==> config.mk <==
export PLATFORM = ihp-sg13g2
export DESIGN_NAME = dbus_arbiter
export DESIGN_NICKNAME = d
export VERILOG_FILES = /design/src/rtl/dbus_arbiter.sv
export SDC_FILE = /design/constraint.sdc
export NUM_CORES = 1
export LEC_CHECK = 0
export BUFFER_PORTS_ARGS = -buffer_cell sg13g2_buf_2
export CORE_ASPECT_RATIO = 0.7
export CORE_UTILIZATION = 30
export CTS_BUF_LIST = sg13g2_buf_4 sg13g2_buf_8 sg13g2_buf_16
export DETAILED_ROUTE_END_ITERATION = 10
export PLACE_DENSITY = 0.8
export SYNTH_ARGS = -nofsm -noshare
export SYNTH_HDL_FRONTEND = slang
export SYNTH_SLANG_ARGS = --single-unit
==> constraint.sdc <==
create_clock -name clk -period 1.1 [get_ports clk]
set_clock_uncertainty 0.15 [all_clocks]
set_input_delay 0.055 -clock clk [delete_from_list [all_inputs] [get_ports clk]]
set_output_delay 0.055 -clock clk [all_outputs]
set_load 0.01 [all_outputs]
==> src/rtl/dbus_arbiter.sv <==
// Two-master data-bus arbiter (m0 = CPU, m1 = DMA): grant/bus drive/exception are same-cycle combinational, loads return 1 cycle later.
// No backpressure: requesters hold req until gnt; m0 has priority, m1 is forced in after MAX_STREAK back-to-back m0 grants.
module dbus_arbiter #(
    parameter int unsigned MAX_STREAK = 4
) (
    input  logic        clk,
    input  logic        rst,

    input  logic        m0_req,
    input  logic [31:0] m0_addr,
    input  logic [31:0] m0_wdata,
    input  logic        m0_we,
    input  logic [2:0]  m0_sel,
    output logic        m0_gnt,
    output logic [4:0]  m0_exc,
    output logic        m0_rvalid,
    output logic [31:0] m0_rdata,

    input  logic        m1_req,
    input  logic [31:0] m1_addr,
    input  logic [31:0] m1_wdata,
    input  logic        m1_we,
    input  logic [2:0]  m1_sel,
    output logic        m1_gnt,
    output logic [4:0]  m1_exc,
    output logic        m1_rvalid,
    output logic [31:0] m1_rdata,

    output logic [31:0] bus_addr,
    output logic [31:0] bus_wdata,
    output logic        bus_we,
    output logic [2:0]  bus_sel,
    input  logic [31:0] bus_rdata,
    input  logic [4:0]  bus_exc
);

    localparam logic [3:0] STREAK_CAP = 4'(MAX_STREAK);

    logic [3:0] streak;
    logic       rsp_valid;
    logic       rsp_owner;
    logic       gnt0;
    logic       gnt1;
    logic       granted;
    logic       sel_we;
    logic       exc_ok;

    // Grants are forced low while rst is high so the bus goes idle immediately.
    always_comb begin
        gnt0 = 1'b0;
        gnt1 = 1'b0;
        if (!rst) begin
            if (m0_req && m1_req) begin
                if (streak == STREAK_CAP) begin
                    gnt1 = 1'b1;
                end else begin
                    gnt0 = 1'b1;
                end
            end else begin
                gnt0 = m0_req;
                gnt1 = m1_req;
            end
        end
    end

    assign granted = gnt0 | gnt1;
    assign m0_gnt  = gnt0;
    assign m1_gnt  = gnt1;

    always_comb begin
        bus_addr  = 32'h0;
        bus_wdata = 32'h0;
        bus_sel   = 3'b000;
        sel_we    = 1'b0;
        if (gnt0) begin
            bus_addr  = m0_addr;
            bus_wdata = m0_wdata;
            bus_sel   = m0_sel;
            sel_we    = m0_we;
        end else if (gnt1) begin
            bus_addr  = m1_addr;
            bus_wdata = m1_wdata;
            bus_sel   = m1_sel;
            sel_we    = m1_we;
        end
    end

    // bus_sel keeps the store code so the bridge still reports the fault; only the write strobe is dropped.
    assign exc_ok = (bus_exc == 5'd0);
    assign bus_we = sel_we & exc_ok;

    assign m0_exc = gnt0 ? bus_exc : 5'd0;
    assign m1_exc = gnt1 ? bus_exc : 5'd0;

    always_ff @(posedge clk or posedge rst) begin
        if (rst) begin
            streak <= 4'd0;
        end else if (!m1_req || gnt1) begin
            streak <= 4'd0;
        end else if (gnt0 && (streak != STREAK_CAP)) begin
            streak <= streak + 4'd1;
        end
    end

    always_ff @(posedge clk or posedge rst) begin
        if (rst) begin
            rsp_valid <= 1'b0;
            rsp_owner <= 1'b0;
        end else begin
            rsp_valid <= granted & ~sel_we & exc_ok;
            rsp_owner <= gnt1;
        end
    end

    // Routing uses the registered owner; this cycle's grant may already belong to the other master.
    assign m0_rvalid = rsp_valid & ~rsp_owner;
    assign m1_rvalid = rsp_valid &  rsp_owner;
    assign m0_rdata  = m0_rvalid ? bus_rdata : 32'h0;
    assign m1_rdata  = m1_rvalid ? bus_rdata : 32'h0;

endmodule
==> results.yml, run 1 <==
route:
  num_vias: 3591
  vias_per_cell: 4.906
  metal2Wirelength_mm: 9.443
  wire_per_inst_um: 26.78
  route.detailed.drc: 0
  drtPass1Iterations: 4
  metal4_length_um: 257
  drt_iter0_drc: 196
  totalWireLength_mm: 19.61
  drt.antenna.violating_nets: 0
  metal3_wirelength_mm: 9.904
sta:
  max_freq_ghz: 0.7284
  drv_fanout: 0
  finalHoldViolCount: 0
  period_needed_ns: 1.373
  max_slew_margin_pct: 93.12
  slew_violations: 0
  setup_ws_ns: -0.2729
  setup_viol_count_final: 83
  period_share_pct: 124.8
  worst_pin_slew_ns: 0.1725
  setup_tns_ns: -17.73
  rsz0062_at_grt: "true"
placement:
  dp_hpwl_mm: 17.35
  finalWeightedCongestion: 0.6539
  placed_cells: 708
  portBuffers: 322
synth:
  yosysWarnings: 1
  ys_seq_area_share_pct: 8.691
  synth.distinct_cells: 23
  synth.avg_cell_area_sq_um: 9.663
  synth_top_area_share_pct: 20.39
  synth_top_cell_by_area: "and2_1"
  synthTopCellsByArea: "and2_1 (20%), o21ai_1 (19%), nand3_1 (19%)"
  synthesis.area_sq_mm: 0.003382
  syn_nets: 527
  ys_ff_latch: 6
  synthCells: 350
clocking:
  cts_buffers: 3
  h-tree-depth: 1
  clk_root_buffer_cell: "buf_4"
  clk_pin_slew_worst_paths_ns: 0.03
  clockBufferDepth: 2
  cts_tree: "done"
  cts.sinks: 6
  clock_latency_ns: 0.16
grt:
  grt_overflow: 0
  antenna_found_initial: 0
  grt_pass1_vias: 3502
  grt_pass1_wl_mm: 27.17
  grt.total_usage_pct: 11.96
  grt_max_degree: 9
min_path:
  min_from: "m0_we"
  min_to: "rsp_valid"
  hold_class: "in -> reg"
  holdPathStages: 3
cells_and_area:
  final_core_util_pct: 65.98
  syn_to_final_growth_pct: 114.1
  fin_cells: 732
  final_nets: 911
  drive_above_1_share_pct: 51.64
  nFillCells: 570
  diodes: 0
critical_path:
  worstPathRequired_ns: 0.89
  worstPathMaxFanout: 8
  rr_startpoint: "streak[1]"
  path_class: "reg -> out"
  worst_ep_arrival_time_ns: 1.17
  start_kind: "flop"
  endpoint_kind: "output port"
  rrSetupSlack_ns: -0.11
  r2r_end: "rsp_valid"
  reg2regPathDepth: 8
die:
  n_tap_cell: 0
  num_io_pins: 323
  coreArea_sq_mm: 0.01098
  die_w_um: 161.9
  dieArea_sq_mm: 0.02005
  rows: 23
  fp.dieH_um: 123.8
  initial_utilization_pct: 30.82
power:
  leakage_nw: 308.3
  peakVddDrop_uv: 4702
  power.density_mw_per_mm2: 169.5
outcome:
  status: "complete, but fails checks"
  violations: "setup timing"
run:
  drv_cap: 0
==> cell type report <==
| type | count | area, sq um | share of cell area (%) |
|---|---|---|---|
| timing repair buffer | 411 | 4275 | 59.03 |
| multi-input combinational | 242 | 2235 | 30.87 |
| inverter | 70 | 393.7 | 5.437 |
| sequential | 6 | 293.9 | 4.059 |
| clock buffer | 3 | 43.55 | 0.6014 |
==> through the flow <==
| step | cell area (sq um) | worst slack (ns) | hold WS (ns) | power (mW) |
|---|---|---|---|---|
| floorplan | 3382 | 0.02721 | 0.01041 | 0.5625 |
| global placement | 6521 | -0.09301 | 0.1194 | 0.9438 |
| detailed placement | 6528 | -0.2550 | 0.1325 | 0.9630 |
| CTS | 7036 | -0.2674 | 0.005910 | 1.192 |
| global route | 7241 | -0.3554 | 0.02927 | 1.294 |
| finish | 7241 | -0.2729 | 0.008919 | 1.227 |
==> critical path, cell delays in order, from the launching register on <==
cell and delay, ns:
dfrbpq_1 0.17, or2_1 0.12, o21ai_1 0.13, buf_2 0.12
buf_8 0.09, buf_16 0.07, buf_16 0.06, nand3_1 0.07
o21ai_1 0.05, buf_2 0.11
==> report_power, final <==
part,internal (mW),total [mW],switching (mW)
clock network,0.0993,0.154,0.0543
logic,0.442,0.772,0.330
registers,0.300,0.301,0.00107
==> cell usage after synthesis (all sizes together) <==
| cell type | instances |
|---|---|
| and2 | 76 |
| o21ai | 72 |
| inv | 70 |
| nand3 | 70 |
| buf | 32 |
| dfrbpq | 6 |
| a21oi | 5 |
| nor2b | 4 |
| nand3b | 3 |
| nand2 | 2 |
| nand2b | 2 |
| nor2 | 2 |
| nor4 | 2 |
| or3 | 2 |
| and3 | 1 |
| or2 | 1 |
==> cells by family (layout without fill, tap and decap cells) <==
group / Yosys count / in the layout / share of synthesized area [%]
buf+inv: 102 / 484 / 25.54
simple gates: 165 / 165 / 45.12
flops: 6 / 6 / 8.691
compound gates: 77 / 77 / 20.65
==> sequential cells by signal, summed over array words and instances, names as in the netlist <==
name	cells
rsp_owner	1
rsp_valid	1
streak	4
==> placed cells by master (no fill, tap or decap), drive strengths merged <==
cell type    count
a21oi            5
and2            76
and3             1
buf            413
dfrbpq           6
dlygate4sd3      1
inv             70
nand2            2
nand2b           2
nand3           70
nand3b           3
nor2             2
nor2b            4
nor4             2
o21ai           72
or2              1
or3              2
==> how the worst max path moves through the flow <==
stage              start            to  slack (ns)
2_1_floorplan  streak[1]     rsp_valid        0.03
3_3_place_gp   streak[1]   bus_addr[3]       -0.09
3_5_place_dp   streak[1]  bus_addr[23]       -0.25
4_1_cts        streak[3]  bus_addr[23]       -0.27
5_1_grt        streak[3]  bus_addr[26]       -0.36
6_report       streak[1]  bus_addr[28]       -0.27
==> timing repair <==
| action | in CTS | in global routing |
|---|---|---|
| setup buffers | 19 | 6 |
| pin swaps | 55 | 26 |
| hold buffers | 1 | 0 |
| resized for setup | 43 | 23 |
| endpoints found under the hold margin | 1 | 0 |
| endpoints found under the setup margin | 111 | 137 |
==> metal layers <==
metal   vias up  track usage, %  part of all wire [%]
Metal2     1634           27.22                    48
Metal1     1888               -                     -
Metal5        -               0                     0
Metal3       69           21.20                    51
Metal4        0               0                   1.3
No activity file was read; power rests on OpenSTA's default activity.
==> run 2: changes to the inputs <==
- SKIP_CTS_REPAIR_TIMING: not set -> 1
==> results.yml, run 2 (synthesized netlist as in run 1, its figures left out) <==
min_path:
  min_to: "rsp_valid"
  hold_class: "in -> reg"
  min_from: "m0_we"
  holdPathStages: 3
critical_path:
  endpoint_kind: "output port"
  rrSetupSlack_ns: -0.13
  cp_cell_sequence: "or2_1 -> o21ai_1 -> buf_2 -> buf_8 -> buf_2 -> buf_2 -> nand3_1 -> o21ai_1 -> buf_2"
  cp_top_family: "buffers and inverters"
  reg2regPathDepth: 8
  crit_slowest_cell: "dfrbpq_1"
  start_kind: "flop"
  rr_startpoint: "streak[3]"
  cp_common_cell: "buf_2"
  worst_ep_arrival_time_ns: 1.19
  r2r_end: "rsp_valid"
  critPathMaxStageDelay_ns: 0.18
  worstPathRequired_ns: 0.89
  worstPathMaxFanout: 6
  critPathBufInv: 5
  path_class: "reg -> out"
sta:
  setup_ws_ns: -0.2935
  setup_tns_ns: -18.31
  period_needed_ns: 1.393
  rsz0062_at_grt: "true"
  slew_violations: 0
  worst_pin_slew_ns: 0.1956
  max_freq_ghz: 0.7176
  finalHoldViolCount: 0
  drv_fanout: 0
  max_slew_margin_pct: 92.20
  setup_viol_count_final: 83
  period_share_pct: 126.7
route:
  drt.antenna.violating_nets: 0
  totalWireLength_mm: 19.34
  metal3_wirelength_mm: 9.776
  wire_per_inst_um: 26.68
  drt_iter0_drc: 190
  vias_per_cell: 4.934
  route.detailed.drc: 0
  num_vias: 3577
  metal4_length_um: 380
  metal2Wirelength_mm: 9.172
  drtPass1Iterations: 4
clocking:
  cts_tree: "done"
  clockBufferDepth: 2
  clk_root_buffer_cell: "buf_4"
  clock_latency_ns: 0.16
  h-tree-depth: 1
  clk_pin_slew_worst_paths_ns: 0.03
  cts_buffers: 3
  cts.sinks: 6
cells_and_area:
  mostFrequentLayoutCell: "buf_2"
  fin_cells: 725
  largest_register_ffs: 4
  diodes: 0
  top_register: "streak"
  drive_above_1_share_pct: 50.90
  syn_to_final_growth_pct: 103.8
  nFillCells: 595
  final_cell_mix: "buf_2 (338), and2_1 (75), o21ai_1 (72)"
  regArea_sq_um: 293.9
  reg_top3: "streak (4), rsp_owner (1), rsp_valid (1)"
  multi_input_area_sq_mm: 0.002230
  final_nets: 904
run:
  drv_cap: 0
placement:
  dp_hpwl_mm: 17.35
  placed_cells: 708
  portBuffers: 322
  finalWeightedCongestion: 0.6539
power:
  p_seq_share_pct: 25.8
  power.density_mw_per_mm2: 169.3
  leakage_nw: 319.8
  switching_share_pct: 32.06
  peakVddDrop_uv: 2791
  p_clk_share_pct: 13.1
  p_int_uw: 792.4
  p_sw_uw: 374.0
  p_comb_share_pct: 61.1
die:
  rows: 23
  dieArea_sq_mm: 0.02005
  die_w_um: 161.9
  initial_utilization_pct: 30.82
  fp.dieH_um: 123.8
  n_tap_cell: 0
  coreArea_sq_mm: 0.01098
  num_io_pins: 323
grt:
  grt.total_usage_pct: 11.69
  grt_pass1_wl_mm: 26.52
  grt.busiest_layer: "Metal2"
  metal2_usage_pct: 26.39
  antenna_found_initial: 0
  grt_pass1_vias: 3424
  grt_overflow: 0
  grt_util_metal4_pct: 0
  use_metal3_pct: 20.91
  grt_max_degree: 9
outcome:
  status: "complete, but fails checks"
  violations: "setup timing"
run 2: cell types whose count changed in the layout (fill, tap and decap cells not counted), sizes merged:
cell,change
buf,-7
run 2: metal layers:
layer	up-vias	share of wire, %
Metal4	2	2.0
Metal1	1870	-
Metal5	-	0.072
Metal2	1625	47
Metal3	80	51
run 2: worst max-delay path by stage:
stage	end	cells after the start	slack [ns]	startpoint
6_report	bus_addr[12]	9	-0.29	streak[3]
5_1_grt	bus_addr[5]	9	-0.36	streak[3]
4_1_cts	bus_addr[23]	9	-0.44	streak[3]
3_5_place_dp	bus_addr[23]	9	-0.25	streak[1]
3_3_place_gp	bus_addr[3]	8	-0.09	streak[1]
2_1_floorplan	rsp_valid	6	0.03	streak[1]
run 2: tightest hold or removal path, cell delays in order:
cell,delay [ns]
buf_2,0.05
nand3_1,0.08
and3_1,0.10
run 2: layout make-up:
cell class                 instances  area share, %
timing repair buffer             404          57.03
multi-input combinational        242          32.36
inverter                          70          5.714
sequential                         6          4.265
clock buffer                       3         0.6319
run 2: through the flow:
step / power, mW / hold WS [ns] / setup WS (ns) / utilization (%) / area [sq um]
2_1_floorplan: 0.5625 / 0.01041 / 0.02721 / - / 3382
3_3_place_gp: 0.9438 / 0.1194 / -0.09301 / 59.41 / 6521
3_5_place_dp: 0.9630 / 0.1325 / -0.2550 / 59.48 / 6528
4_1_cts: 1.120 / -0.03849 / -0.4383 / 59.88 / 6572
5_1_grt: 1.234 / 0.02931 / -0.3632 / 62.79 / 6891
6_report: 1.167 / 0.01266 / -0.2935 / 62.79 / 6891
run 2: power by group through the flow:
stage,logic (mW),clock network [mW],registers (mW)
final,0.713,0.153,0.301
after global routing,0.765,0.167,0.301
after CTS,0.661,0.158,0.301
after detailed placement,0.659,0,0.304
after global placement,0.640,0,0.304
after floorplan,0.257,0,0.305
==> run 3: changes to the inputs <==
- ABC_AREA: not set -> 1
- CORE_UTILIZATION: 30 -> 29
- PLACE_DENSITY: 0.8 -> 0.81
==> results.yml, run 3 <==
synth:
  synth_commonest_cells: "inv_1 (108), nor2_1 (79), nand2_1 (76), o21ai_1 (68)"
  ys_seq_area_share_pct: 9.479
  synth.distinct_cells: 21
  synthTopCellsByArea: "o21ai_1 (20%), inv_1 (19%), nor2_1 (18%)"
  ys_ff_latch: 6
  synthesis.area_sq_mm: 0.003101
  synth.most_common_cell: "inv_1"
  synth_top_area_share_pct: 19.89
  syn_nets: 557
  yosysWarnings: 1
  synth.avg_cell_area_sq_um: 8.160
  synth_top_cell_by_area: "o21ai_1"
  synthCells: 380
  yosys_most_used_dff: "dfrbpq_1"
route:
  drtPass1Iterations: 4
  num_vias: 3412
  drt_iter0_drc: 306
  metal2Wirelength_mm: 8.631
  metal4_length_um: 540
  vias_per_cell: 4.561
  metal3_wirelength_mm: 8.624
  totalWireLength_mm: 17.80
  route.top_layer_used: "Metal4"
  drt.antenna.violating_nets: 0
  wire_per_inst_um: 23.79
  route.detailed.drc: 0
critical_path:
  path_class: "reg -> out"
  start_kind: "flop"
  worstPathMaxFanout: 5
  worst_ep_arrival_time_ns: 1.12
  critPathMaxStageDelay_ns: 0.19
  cp_cell_sequence: "inv_2 -> nor2_2 -> nand2_2 -> nand2_2 -> nand2_2 -> buf_8 -> buf_16 -> buf_1 -> o21ai_1 -> buf_2"
  rr_startpoint: "streak[2]"
  cp-startpoint: "streak[2]"
  worstPathRequired_ns: 0.89
  cp_top_family: "buffers and inverters"
  critPathBufInv: 5
  cp_common_cell: "nand2_2"
  crit_slowest_cell: "dfrbpq_2"
  endpoint_kind: "output port"
clocking:
  clk_root_buffer_cell: "buf_4"
  cts_buffers: 3
  clock_latency_ns: 0.16
  cts.sinks: 6
  clockBufferDepth: 2
  cts_tree: "done"
  clk_pin_slew_worst_paths_ns: 0.03
  h-tree-depth: 1
cells_and_area:
  largest_register_ffs: 4
  top_register: "streak"
  multi_input_area_sq_mm: 0.002032
  postLayoutCellArea_sq_mm: 0.006858
  mostFrequentLayoutCell: "buf_2"
  nFillCells: 555
  drive_above_1_share_pct: 52.81
  regArea_sq_um: 295.7
  diodes: 0
  reg_top3: "streak (4), rsp_owner (1), rsp_valid (1)"
  final_cell_mix: "buf_2 (330), inv_1 (107), nor2_1 (72)"
  final_nets: 927
  syn_to_final_growth_pct: 121.2
placement:
  place_area_sq_mm: 0.006187
  finalWeightedCongestion: 0.6514
  dp_worst_setup_slack_ns: -0.09537
  dp_hpwl_mm: 15.71
  portBuffers: 322
sta:
  slew_violations: 0
  rsz0062_at_grt: "true"
  drv_fanout: 0
  whs_ns: 0.05127
  max_slew_margin_pct: 93.21
  worst_pin_slew_ns: 0.1702
  setup_ws_ns: -0.2226
  period_needed_ns: 1.323
  period_share_pct: 120.2
  max_freq_ghz: 0.7561
  setup_viol_count_final: 78
  finalHoldViolCount: 0
power:
  p_seq_share_pct: 26.5
  p_int_uw: 788.2
  p_sw_uw: 362.9
  power.density_mw_per_mm2: 167.9
  p_clk_share_pct: 13.0
  leakage_nw: 274.4
  switching_share_pct: 31.52
  peakVddDrop_uv: 9225
  p_comb_share_pct: 60.5
grt:
  grt_pass1_wl_mm: 23.98
  grt_overflow: 0
  grt_max_degree: 9
  grt.total_usage_pct: 11.16
  antenna_found_initial: 0
  grt_pass1_vias: 3277
die:
  dieArea_sq_mm: 0.01927
  num_io_pins: 323
  initial_utilization_pct: 30.34
  rows: 22
  coreArea_sq_mm: 0.01022
  n_tap_cell: 0
  fp.dieH_um: 121.5
  die_w_um: 158.6
min_path:
  hold_class: "in -> reg"
  min_from: "bus_exc[4]"
outcome:
  status: "complete, but fails checks"
  violations: "setup timing"
run:
  drv_cap: 0
==> run 3: changes by cell type in the layout (fill, tap and decap cells not counted), moves of 8 or more <==
| cell | previous run | this run |
|---|---|---|
| and2_1 | 75 | 0 |
| nor2_1 | 1 | 72 |
| nand3_1 | 70 | 7 |
| nand2_1 | 1 | 60 |
| inv_1 | 69 | 107 |
| buf_1 | 43 | 24 |
| nand2_2 | 1 | 17 |
| buf_4 | 6 | 15 |
| buf_2 | 338 | 330 |
| nor2_2 | 1 | 9 |
==> run 3: path summary, 6_finish.rpt <==
| kind | end | slack (ns) | depth (start not counted) |
|---|---|---|---|
| hold / removal | rsp_valid | 0.05 | 5 |
| hold reg to reg | streak[3] | 0.27 | 3 |
| setup reg to reg | rsp_valid | 0.05 | 8 |
| setup / recovery | bus_wdata[13] | -0.22 | 10 |
| max in group asynchronous | streak[2] | 0.66 | 2 |
| min in group asynchronous | streak[2] | 0.12 | 2 |
==> run 3: layout make-up <==
class | count | share of cell area [%]
clock buffers | 3 | 0.6349
flip-flops and latches | 6 | 4.312
repair buffers | 386 | 56.56
inverters | 110 | 8.862
multi-input cells | 243 | 29.63
==> run 3: metrics by stage <==
stage	setup TNS [ns]	util, %	cells	total power [mW]
CTS	-13.65	60.97	729	1.068
floorplan	0	-	380	0.5325
global route	-18.86	67.12	748	1.228
detailed placement	-1.625	60.55	726	0.9131
finish	-12.61	67.12	748	1.151
global placement	-0.01364	60.55	726	0.8962
==> run 3: layer usage <==
| layer | global-route usage [%] | up-vias |
|---|---|---|
| Metal1 | - | 1842 |
| Metal2 | 25.72 | 1482 |
| Metal3 | 19.76 | 88 |
| Metal4 | 0 | 0 |
| Metal5 | 0 | - |
==> run 3: kinds of logic after synthesis <==
group                  share of synthesized area [%]
XOR/XNOR                                      0.4681
AO/OA/AOI/OAI                                  20.48
AND/OR/NAND/NOR                                41.60
buffers and inverters                          27.97
flip-flops                                     9.479
==> run 3: power groups by stage <==
stage	logic (mW)	clock network, mW	registers [mW]
floorplan	0.224	0	0.308
finish	0.696	0.150	0.305
global placement	0.589	0	0.307
CTS	0.607	0.156	0.305
detailed placement	0.606	0	0.307
global route	0.754	0.169	0.305
==> run 3: worst reg2reg max path: stages (launching register included) <==
cell      delay, ns
dfrbpq_2       0.19
inv_2          0.03
nor2_2         0.07
nand3_1        0.12
buf_1          0.10
nand3_1        0.06
buf_1          0.08
nand2_1        0.06
nor2b_1        0.07
